$ cat src/rtl/clock_ratio_meter.sv
// Measures the edge-to-edge interval of a slow square wave in system-clock cycles and reports it as a ratio.
// Define CLOCK_RATIO_METER_SYNC_EN to put a 2-flop synchronizer in front of sig_in.
`timescale 1ns/1ps
module clock_ratio_meter #(
  parameter int          CNT_W      = 32,
  parameter logic [31:0] TIMEOUT    = 32'd1048576,
  parameter int          LOCK_COUNT = 4
) (
  input  logic             clock,
  input  logic             reset,
  input  logic             sig_in,
  output logic [CNT_W-1:0] ratio,
  output logic             ratio_valid,
  output logic             locked,
  output logic             timeout,
  output logic [1:0]       state
);

  localparam logic [1:0] IDLE    = 2'd0;
  localparam logic [1:0] MEASURE = 2'd1;
  localparam logic [1:0] LOCKED  = 2'd2;

  localparam int                MATCH_W     = $clog2(LOCK_COUNT + 1);
  localparam logic [CNT_W-1:0]  TIMEOUT_CNT = CNT_W'(TIMEOUT);
  localparam logic [CNT_W-1:0]  CNT_ONE     = CNT_W'(1);
  localparam logic [MATCH_W-1:0] LOCK_M     = MATCH_W'(LOCK_COUNT);
  localparam logic [MATCH_W-1:0] MATCH_ONE  = MATCH_W'(1);

  logic               s;
  logic               s_prev;
  logic [CNT_W-1:0]   cnt;
  logic [MATCH_W-1:0] match;
  logic               edge_seen;
  logic               active;
  logic               timeout_hit;
  logic [MATCH_W-1:0] match_next;

`ifdef CLOCK_RATIO_METER_SYNC_EN
  logic sync_meta;

  always_ff @(posedge clock) begin
    if (reset) begin
      sync_meta <= 1'b0;
      s         <= 1'b0;
    end else begin
      sync_meta <= sig_in;
      s         <= sync_meta;
    end
  end
`else
  always_ff @(posedge clock) begin
    if (reset) s <= 1'b0;
    else       s <= sig_in;
  end
`endif

  always_ff @(posedge clock) begin
    if (reset) s_prev <= 1'b0;
    else       s_prev <= s;
  end

  // match == 0 marks the first sample since IDLE, which can never count as a repeat.
  always_comb begin
    edge_seen   = s ^ s_prev;
    active      = (state != IDLE);
    timeout_hit = active && !edge_seen && (cnt == TIMEOUT_CNT);
    match_next  = MATCH_ONE;
    if ((match != '0) && (cnt == ratio)) begin
      match_next = (match == LOCK_M) ? LOCK_M : match + MATCH_ONE;
    end
  end

  always_ff @(posedge clock) begin
    if (reset) begin
      state       <= IDLE;
      cnt         <= '0;
      match       <= '0;
      ratio       <= '0;
      ratio_valid <= 1'b0;
      locked      <= 1'b0;
      timeout     <= 1'b0;
    end else begin
      ratio_valid <= 1'b0;
      timeout     <= 1'b0;

      // In IDLE the counter freezes so a lost signal does not keep re-triggering.
      if (edge_seen) cnt <= CNT_ONE;
      else if (active && (cnt != TIMEOUT_CNT)) cnt <= cnt + CNT_ONE;

      if (edge_seen) begin
        if (!active) begin
          state <= MEASURE;
        end else begin
          ratio       <= cnt;
          ratio_valid <= 1'b1;
          match       <= match_next;
          state       <= (match_next == LOCK_M) ? LOCKED : MEASURE;
          locked      <= (match_next == LOCK_M);
        end
      end else if (timeout_hit) begin
        timeout <= 1'b1;
        state   <= IDLE;
        match   <= '0;
        locked  <= 1'b0;
      end
    end
  end

endmodule
$ cat config.mk
export PLATFORM = ihp-sg13g2
export DESIGN_NAME = clock_ratio_meter
export DESIGN_NICKNAME = d
export VERILOG_FILES = /design/src/rtl/clock_ratio_meter.sv
export SDC_FILE = /design/constraint.sdc
export NUM_CORES = 1
export LEC_CHECK = 0
export ABC_AREA = 1
export BUFFER_PORTS_ARGS = -buffer_cell sg13g2_buf_2
export CAP_MARGIN = 20
export CORE_ASPECT_RATIO = 1.75
export CORE_MARGIN = 20
export CORE_UTILIZATION = 29
export CTS_CLUSTER_DIAMETER = 60
export DETAILED_ROUTE_END_ITERATION = 7
export SYNTH_ARGS = -nofsm -noshare
export SYNTH_HDL_FRONTEND = slang
export SYNTH_SLANG_ARGS = --single-unit
$ cat constraint.sdc
create_clock -name clock -period 1.9 [get_ports clock]
set_input_delay 0.285 -clock clock [delete_from_list [all_inputs] [get_ports clock]]
set_output_delay 0.285 -clock clock [all_outputs]
set_load 0.02 [all_outputs]
==> tab_implementation.tex, run 1 <==
\begin{tabular}{lr}
\hline
Metric & Value \\
\hline
\multicolumn{2}{l}{\textbf{Layout}} \\
\quad Area occupied by registers & 3630 sq um \\
\quad Antenna diodes & 0 \\
\quad Fill cell count & 1447 \\
\quad Post-synthesis to final-layout area growth & 27.2\% \\
\quad Fraction of layout cells with a size suffix above 1 & 15.4\% \\
\quad Final std cells w/o fill & 598 \\
\quad Multi-input logic area & 2700 sq um \\
\quad Number of nets in the layout & 597 \\
\multicolumn{2}{l}{\textbf{Setup path}} \\
\quad Cell seen most often among critical-path stages & sg13g2\_nand2\_2 \\
\quad Kind of start point of the critical path & flip-flop \\
\quad Delay of the slowest critical-path stage & 0.27 ns \\
\quad Worst reg2reg endpoint & cnt[19] \\
\quad Required @ worst endpoint & 2.07 ns \\
\quad Worst-path cell with the longest stage delay & sg13g2\_dfrbpq\_1 \\
\quad RR Startpoint & cnt[24] \\
\quad Worst setup path category & flip-flop to flip-flop \\
\quad FF-to-FF path depth & 13 \\
\quad Critical path, cell by cell & nor2\_2, nand2\_2, nor2\_1, nand2\_2, nor2\_2, nor3\_2, nand3\_1, nor3\_2, nand3\_1, nor3\_2, nand2\_2, nand2\_2, nor2b\_2 \\
\quad Crit path capture type & flip-flop \\
\quad Data arrival at the endpoint of the critical path & 1.92 ns \\
\quad Register-to-register setup slack & 0.15 ns \\
\quad Highest net fanout along the worst path & 6 \\
\multicolumn{2}{l}{\textbf{Floorplan}} \\
\quad Num tapcells & 0 \\
\quad Placeable Area & 22600 sq um \\
\quad Die Height & 242 um \\
\quad Die outline width & 156 um \\
\quad Standard-cell rows & 52 \\
\quad Area of the die & 37800 sq um \\
\quad Initial core utilization & 30.0\% \\
\quad Number of top-level pins & 40 \\
\multicolumn{2}{l}{\textbf{Synth}} \\
\quad Dominant cells by area after synthesis & sg13g2\_dfrbpq\_1 53\%, sg13g2\_a21oi\_1 6.9\%, sg13g2\_o21ai\_1 5.7\%, sg13g2\_inv\_1 5.4\%, sg13g2\_nor2\_1 4.4\% \\
\quad Post-synth cell types & 24 \\
\quad Syn Std Cell Area & 6790 sq um \\
\quad Largest area contributor in the netlist & sg13g2\_dfrbpq\_1 \\
\quad Post-synth top flop & sg13g2\_dfrbpq\_1 \\
\quad Proportion of synthesized chip area in sequential cells & 53.4\% \\
\quad Synth top area share & 53.4\% \\
\quad Commonest cells in the synthesized netlist & 74 x sg13g2\_dfrbpq\_1, 67 x sg13g2\_inv\_1, 52 x sg13g2\_a21oi\_1 \\
\quad Most common cell in the netlist & sg13g2\_dfrbpq\_1 \\
\quad Count of synthesis-stage warnings from yosys & 1 \\
\quad Count of state elements after synthesis & 74 \\
\quad Mean area per synthesized cell & 15.4 sq um \\
\quad Cells after synthesis & 441 \\
\multicolumn{2}{l}{\textbf{Timing}} \\
\quad Max frequency & 573 MHz \\
\quad Setup-violating endpoint count in the final report & 0 \\
\quad Max\_slew headroom & 89.1\% \\
\quad Share of the clock period used by the worst path & 91.9\% \\
\quad Hold\_ws & 0.143 ns \\
\quad Final Max Slew Viols & 0 \\
\quad Total negative slack for setup checks & 0 ns \\
\quad Actual transition at the worst max-transition pin & 0.273 ns \\
\quad Max-fanout violation count & 1 \\
\quad Clock period minus worst slack & 1.75 ns \\
\quad Skew final & 0.00806 ns \\
\quad Endpoints failing hold & 0 \\
\quad Post-route worst setup slack & 0.153 ns \\
\multicolumn{2}{l}{\textbf{Routing}} \\
\quad Number of detailed-routing iterations run before antenna repair & 4 \\
\quad Number of antenna-violating nets in the routed design & 0 \\
\quad Via total after detailed routing & 3340 \\
\quad Routed WL & 14700 um \\
\quad Routed length per placed instance & 24.5 um \\
\quad Remaining routing DRC violations & 0 \\
\quad Vias per Instance & 5.59 \\
\quad Detailed Route Iter0 Violations & 165 \\
\multicolumn{2}{l}{\textbf{Status}} \\
\quad Result of the run & complete, but fails checks \\
\quad Violations in the final reports & fanout limit \\
\multicolumn{2}{l}{\textbf{GRT}} \\
\quad Antenna violations before repair & 0 \\
\quad Overall track demand over capacity in global routing & 5.44\% \\
\quad Via count of the first global-routing pass & 3273 \\
\quad Wire length of the first global-routing pass & 22200 um \\
\quad Congestion Overflow GR & 0 \\
\quad Pin count of the biggest net entering global routing & 17 \\
\multicolumn{2}{l}{\textbf{CTS}} \\
\quad Clock Latency Late Sink & 0.30 ns \\
\quad Total CTS buffers & 17 \\
\quad Clock Path Buffers & 2 \\
\quad Clock tree from TritonCTS & built \\
\quad Register clock-pin slew on the reported worst setup and hold paths & 0.03 ns \\
\quad Clock tree sinks & 74 \\
\quad Max H-tree Level & 4 \\
\quad Root cell of the clock tree & sg13g2\_buf\_8 \\
\multicolumn{2}{l}{\textbf{Placement}} \\
\quad DP Wirelength & 11900 um \\
\quad Placed Cells & 569 \\
\quad Weighted congestion at the end of routability-driven global placement & 0.486 \\
\quad Pre-CTS worst setup slack & 0.0847 ns \\
\quad Number of port buffers & 39 \\
\multicolumn{2}{l}{\textbf{Min path}} \\
\quad Hold Path Cell Cnt & 2 \\
\quad Min-delay worst type & input pin to flip-flop \\
\quad Destination of the worst hold path & s \\
\quad Startpoint of the tightest hold check path & sig\_in \\
\multicolumn{2}{l}{\textbf{Pwr}} \\
\quad Total power divided by cell area & 501 nW/um\^{}2 \\
\quad Standby leakage power & 916 nW \\
\quad VDD IR max & 0.0210 V \\
\multicolumn{2}{l}{\textbf{Run}} \\
\quad Number of max-cap violations & 0 \\
\hline
\end{tabular}
timing repair:
action                                  4_1_cts  5_1_grt
hold buffers                                  0        0
resized for setup                             0        3
endpoints found under the setup margin        0        5
setup buffers                                 0        6
where the power goes:
part           switching (mW)  internal, mW  total, mW
Clock                   0.534          1.27       1.80
Combinational           0.182         0.103      0.285
Sequential             0.0445          2.20       2.24
cells in the final DEF, fill, tap and decap left out, types with 9 or more instances in the layout:
cell	instances
sg13g2_a21oi_1	52
sg13g2_a22oi_1	12
sg13g2_buf_1	32
sg13g2_buf_16	16
sg13g2_buf_2	43
sg13g2_dfrbpq_1	73
sg13g2_inv_1	73
sg13g2_nand2_1	29
sg13g2_nand2_2	9
sg13g2_nand3_1	11
sg13g2_nor2_1	40
sg13g2_nor2_2	16
sg13g2_nor3_1	26
sg13g2_o21ai_1	43
sg13g2_tiehi	74
sg13g2_xor2_1	16
worst max-delay path, delay by kind of cell (launching register included):
family	cells	cell delay, ns
DFF	1	0.27
and+or+nand+nor	13	1.34
worst max path at each step:
stage            start       to  slack (ns)  cells past startpoint
3_5_place_dp    cnt[4]  cnt[27]        0.08                     12
6_report       cnt[24]  cnt[19]        0.15                     13
2_1_floorplan  cnt[18]  cnt[19]        0.36                     13
4_1_cts         cnt[4]  cnt[27]        0.07                     12
5_1_grt        cnt[24]  cnt[18]     -0.0009                     13
3_3_place_gp   cnt[31]  cnt[19]        0.18                     13
metal layers:
layer | up-vias | routed length [um] | GRT usage [%] | part of all wire (%)
Metal3 | 101 | 5560 | 7.20 | 38
Metal1 | 1758 | - | - | -
Metal5 | - | 26 | 0 | 0.18
Metal4 | 2 | 981 | 0.254 | 6.7
Metal2 | 1479 | 8100 | 15.3 | 55
layout make-up:
type	count	area share, %
Clock buffer	17	8.67
Clock inverter	6	0.378
Inverter	68	4.35
Multi-Input combinational cell	284	31.2
Sequential cell	74	42.0
Tie cell	74	6.21
Timing Repair Buffer	75	7.20
metrics by stage:
stage	instance area, sq um	util, %	total power [mW]
2_1_floorplan	7320	-	2.43
3_3_place_gp	7800	34.4	2.54
3_5_place_dp	7800	34.4	2.55
4_1_cts	8580	37.9	4.36
5_1_grt	8640	38.2	4.46
6_report	8640	38.2	4.33
cells by family after synthesis:
family                    Yosys count  share of synthesized area (%)
buffers and inverters              82                           7.03
DFF                                74                           53.4
xor gates and xnor gates           21                           4.49
other                               1                          0.107
AOI/OAI and AO/OA                 107                           14.6
and+or+nand+nor                   156                           20.4
registers in the layout, indices dropped and copies added (netlist names):
signal,cells
cnt,32
ratio,32
match,3
state,2
locked,1
ratio_valid,1
s,1
s_prev,1
timeout,1
No activity file was read; power rests on OpenSTA's default activity.
==> run 2, diff against run 1 <==
Settings changed: CORE_UTILIZATION 29 to 51, PLACE_DENSITY set to 0.72.
==> run 2 against run 1 <==
Net effect:
- core utilization increased by 29 points
- design area is 0.40% lower
- via count fell by 1.3%
- sequential share of layout area is 0.15 points higher
- critical path type unchanged
- critical path depth fell by 3
- non-clock buffer count decreased by 8
- the run still ends with fanout limit unresolved
- total power down 0.51%
- final cell count decreased by 1.3%
- largest cell class unchanged
- register-to-register slack better by 0.03 ns
- clock skew down 0.0025 ns
==> tab_implementation.tex, run 2 (same netlist as run 1, synthesis figures left out) <==
\begin{tabular}{lr}
\hline
Metric & Value \\
\hline
\multicolumn{2}{l}{\textbf{Timing}} \\
\quad Setup-violating endpoint count in the final report & 0 (unchanged) \\
\quad Max-fanout violation count & 1 (unchanged) \\
\quad Endpoints failing hold & 0 (unchanged) \\
\quad Share of the clock period used by the worst path & 90.4\% (was 91.9\%) \\
\quad Hold\_ws & 0.145 ns (was 0.143 ns) \\
\quad Clock period minus worst slack & 1.72 ns (was 1.75 ns) \\
\quad Max\_slew headroom & 86.5\% (was 89.1\%) \\
\quad Skew final & 0.00554 ns (was 0.00806 ns) \\
\quad Actual transition at the worst max-transition pin & 0.339 ns (was 0.273 ns) \\
\quad Max frequency & 582 MHz (was 573 MHz) \\
\quad Total negative slack for setup checks & 0 ns (unchanged) \\
\quad Final Max Slew Viols & 0 (unchanged) \\
\multicolumn{2}{l}{\textbf{Pwr}} \\
\quad Post-layout power & 4.31 mW (was 4.33 mW) \\
\quad Total power divided by cell area & 501 nW/um\^{}2 (about the same) \\
\quad Standby leakage power & 303 nW (was 916 nW) \\
\quad VDD IR max & 0.00700 V (was 0.0210 V) \\
\multicolumn{2}{l}{\textbf{Layout}} \\
\quad Fraction of layout cells with a size suffix above 1 & 15.3\% (was 15.4\%) \\
\quad Layout Cell Area excl Fill & 8610 sq um (was 8640 sq um) \\
\quad Number of nets in the layout & 589 (was 597) \\
\quad Commonest cells after routing, fill and taps aside & 74 x sg13g2\_dfrbpq\_1, 74 x sg13g2\_tiehi, 73 x sg13g2\_inv\_1 (was 74 x sg13g2\_tiehi, 73 x sg13g2\_inv\_1, 73 x sg13g2\_dfrbpq\_1) \\
\quad Fin util & 67.2\% (was 38.2\%) \\
\quad Registers with the most flip-flops & cnt x32, ratio x32, match x3 (unchanged) \\
\quad Antenna diodes & 0 (unchanged) \\
\quad Post-synthesis to final-layout area growth & 26.7\% (was 27.2\%) \\
\multicolumn{2}{l}{\textbf{CTS}} \\
\quad Clock tree from TritonCTS & built (unchanged) \\
\quad Total CTS buffers & 17 (unchanged) \\
\quad Register clock-pin slew on the reported worst setup and hold paths & 0.03 ns (about the same) \\
\quad Clock Latency Late Sink & 0.30 ns (about the same) \\
\quad Count of hold buffers inserted by post-cts repair & 0 (unchanged) \\
\quad Clock Path Buffers & 2 (unchanged) \\
\quad Max H-tree Level & 4 (unchanged) \\
\quad Root cell of the clock tree & sg13g2\_buf\_8 (unchanged) \\
\quad Clock tree sinks & 74 (unchanged) \\
\multicolumn{2}{l}{\textbf{Min path}} \\
\quad Min-delay worst type & input pin to flip-flop (unchanged) \\
\quad Destination of the worst hold path & s (unchanged) \\
\quad Startpoint of the tightest hold check path & sig\_in (unchanged) \\
\quad Hold Path Cell Cnt & 2 (unchanged) \\
\multicolumn{2}{l}{\textbf{Setup path}} \\
\quad RR Startpoint & cnt[9] (was cnt[24]) \\
\quad Data arrival at the endpoint of the critical path & 1.89 ns (was 1.92 ns) \\
\quad Required @ worst endpoint & 2.07 ns (about the same) \\
\quad Crit path capture type & flip-flop (unchanged) \\
\quad Worst reg2reg endpoint & cnt[31] (was cnt[19]) \\
\quad Worst setup path category & flip-flop to flip-flop (unchanged) \\
\quad Highest net fanout along the worst path & 6 (unchanged) \\
\quad Kind of start point of the critical path & flip-flop (unchanged) \\
\quad FF-to-FF path depth & 10 (was 13) \\
\quad Register-to-register setup slack & 0.18 ns (was 0.15 ns) \\
\multicolumn{2}{l}{\textbf{Floorplan}} \\
\quad Initial core utilization & 53.0\% (was 30.0\%) \\
\quad Number of top-level pins & 40 (unchanged) \\
\quad Area of the die & 24500 sq um (was 37800 sq um) \\
\quad Die outline width & 127 um (was 156 um) \\
\quad Num tapcells & 0 (unchanged) \\
\quad Die Height & 193 um (was 242 um) \\
\quad Standard-cell rows & 39 (was 52) \\
\quad Placeable Area & 12800 sq um (was 22600 sq um) \\
\multicolumn{2}{l}{\textbf{Status}} \\
\quad Result of the run & complete, but fails checks (unchanged) \\
\quad Violations in the final reports & fanout limit (unchanged) \\
\multicolumn{2}{l}{\textbf{Routing}} \\
\quad Detailed Route Iter0 Violations & 209 (was 165) \\
\quad Via total after detailed routing & 3296 (was 3340) \\
\quad Metal4 layer wire length in the routed design & 689 um (was 981 um) \\
\quad DRT Metal2 WL & 8090 um (was 8100 um) \\
\quad Remaining routing DRC violations & 0 (unchanged) \\
\quad Routed length per placed instance & 23.2 um (was 24.5 um) \\
\quad Vias per Instance & 5.59 (about the same) \\
\quad Number of antenna-violating nets in the routed design & 0 (unchanged) \\
\quad Wire length on Metal3 & 4910 um (was 5560 um) \\
\quad Routed WL & 13700 um (was 14700 um) \\
\quad Number of detailed-routing iterations run before antenna repair & 4 (unchanged) \\
\multicolumn{2}{l}{\textbf{GRT}} \\
\quad Pin count of the biggest net entering global routing & 17 (unchanged) \\
\quad Wire length of the first global-routing pass & 21300 um (was 22200 um) \\
\quad Congestion Overflow GR & 0 (unchanged) \\
\quad Overall track demand over capacity in global routing & 8.20\% (was 5.44\%) \\
\quad Antenna violations before repair & 0 (unchanged) \\
\quad Via count of the first global-routing pass & 3228 (was 3273) \\
\multicolumn{2}{l}{\textbf{Placement}} \\
\quad DP Wirelength & 11000 um (was 11900 um) \\
\quad Dpl cell area & 7800 sq um (about the same) \\
\quad Number of port buffers & 39 (unchanged) \\
\quad Weighted congestion at the end of routability-driven global placement & 0.486 (about the same) \\
\multicolumn{2}{l}{\textbf{Run}} \\
\quad Number of max-cap violations & 0 (unchanged) \\
\hline
\end{tabular}
==> run 2: cell type report <==
cell class,count,area (sq um)
multi-input cells,284,2690
fillers,679,4200
clock inverters,6,32.7
flip-flops and latches,74,3630
inverters,68,376
tie cells,74,537
repair buffers,67,593
clock buffers,17,749
==> run 2: metal layers <==
metal / vias to the layer above / track usage, % / share of wire [%]
Metal1: 1750 / - / -
Metal2: 1463 / 22.9 / 59
Metal3: 80 / 10.5 / 36
Metal4: 3 / 1.02 / 5.0
Metal5: - / 0 / 0.15
==> run 2: through the flow <==
step           cells  setup slack (ns)
2_1_floorplan    514             0.357
3_3_place_gp     565             0.157
3_5_place_dp     565             0.115
4_1_cts          588             0.105
5_1_grt          590          -0.00640
6_report         590             0.182
==> run 2: critical path, cell delays in order (launching register included) <==
cell and delay [ns]:
sg13g2_dfrbpq_1 0.25, sg13g2_nand4_1 0.27, sg13g2_nor4_1 0.26, sg13g2_nand3_1 0.21, sg13g2_buf_1 0.11, sg13g2_nor2b_1 0.08, sg13g2_inv_1 0.04, sg13g2_nor2_1 0.11
sg13g2_nand2_1 0.11, sg13g2_o21ai_1 0.11, sg13g2_a21oi_1 0.05
==> run 2: where the power goes <==
part / internal (mW) / switching [mW]
combinational: 0.107 / 0.181
sequential: 2.20 / 0.0460
clock: 1.27 / 0.508
==> run 2: repair_timing <==
item                                    CTS  global route
endpoints found under the hold margin     0             0
endpoints found under the setup margin    0             3
gates resized for setup                   0             1
setup buffers                             0             2
==> run 2: how the worst max path moves through the flow <==
stage / from / to / cells after the start
floorplan: cnt[18] / cnt[19] / 13
global placement: cnt[4] / cnt[28] / 12
detailed placement: cnt[4] / cnt[28] / 12
CTS: cnt[4] / cnt[28] / 12
global route: cnt[9] / cnt[28] / 10
finish: cnt[9] / cnt[31] / 10
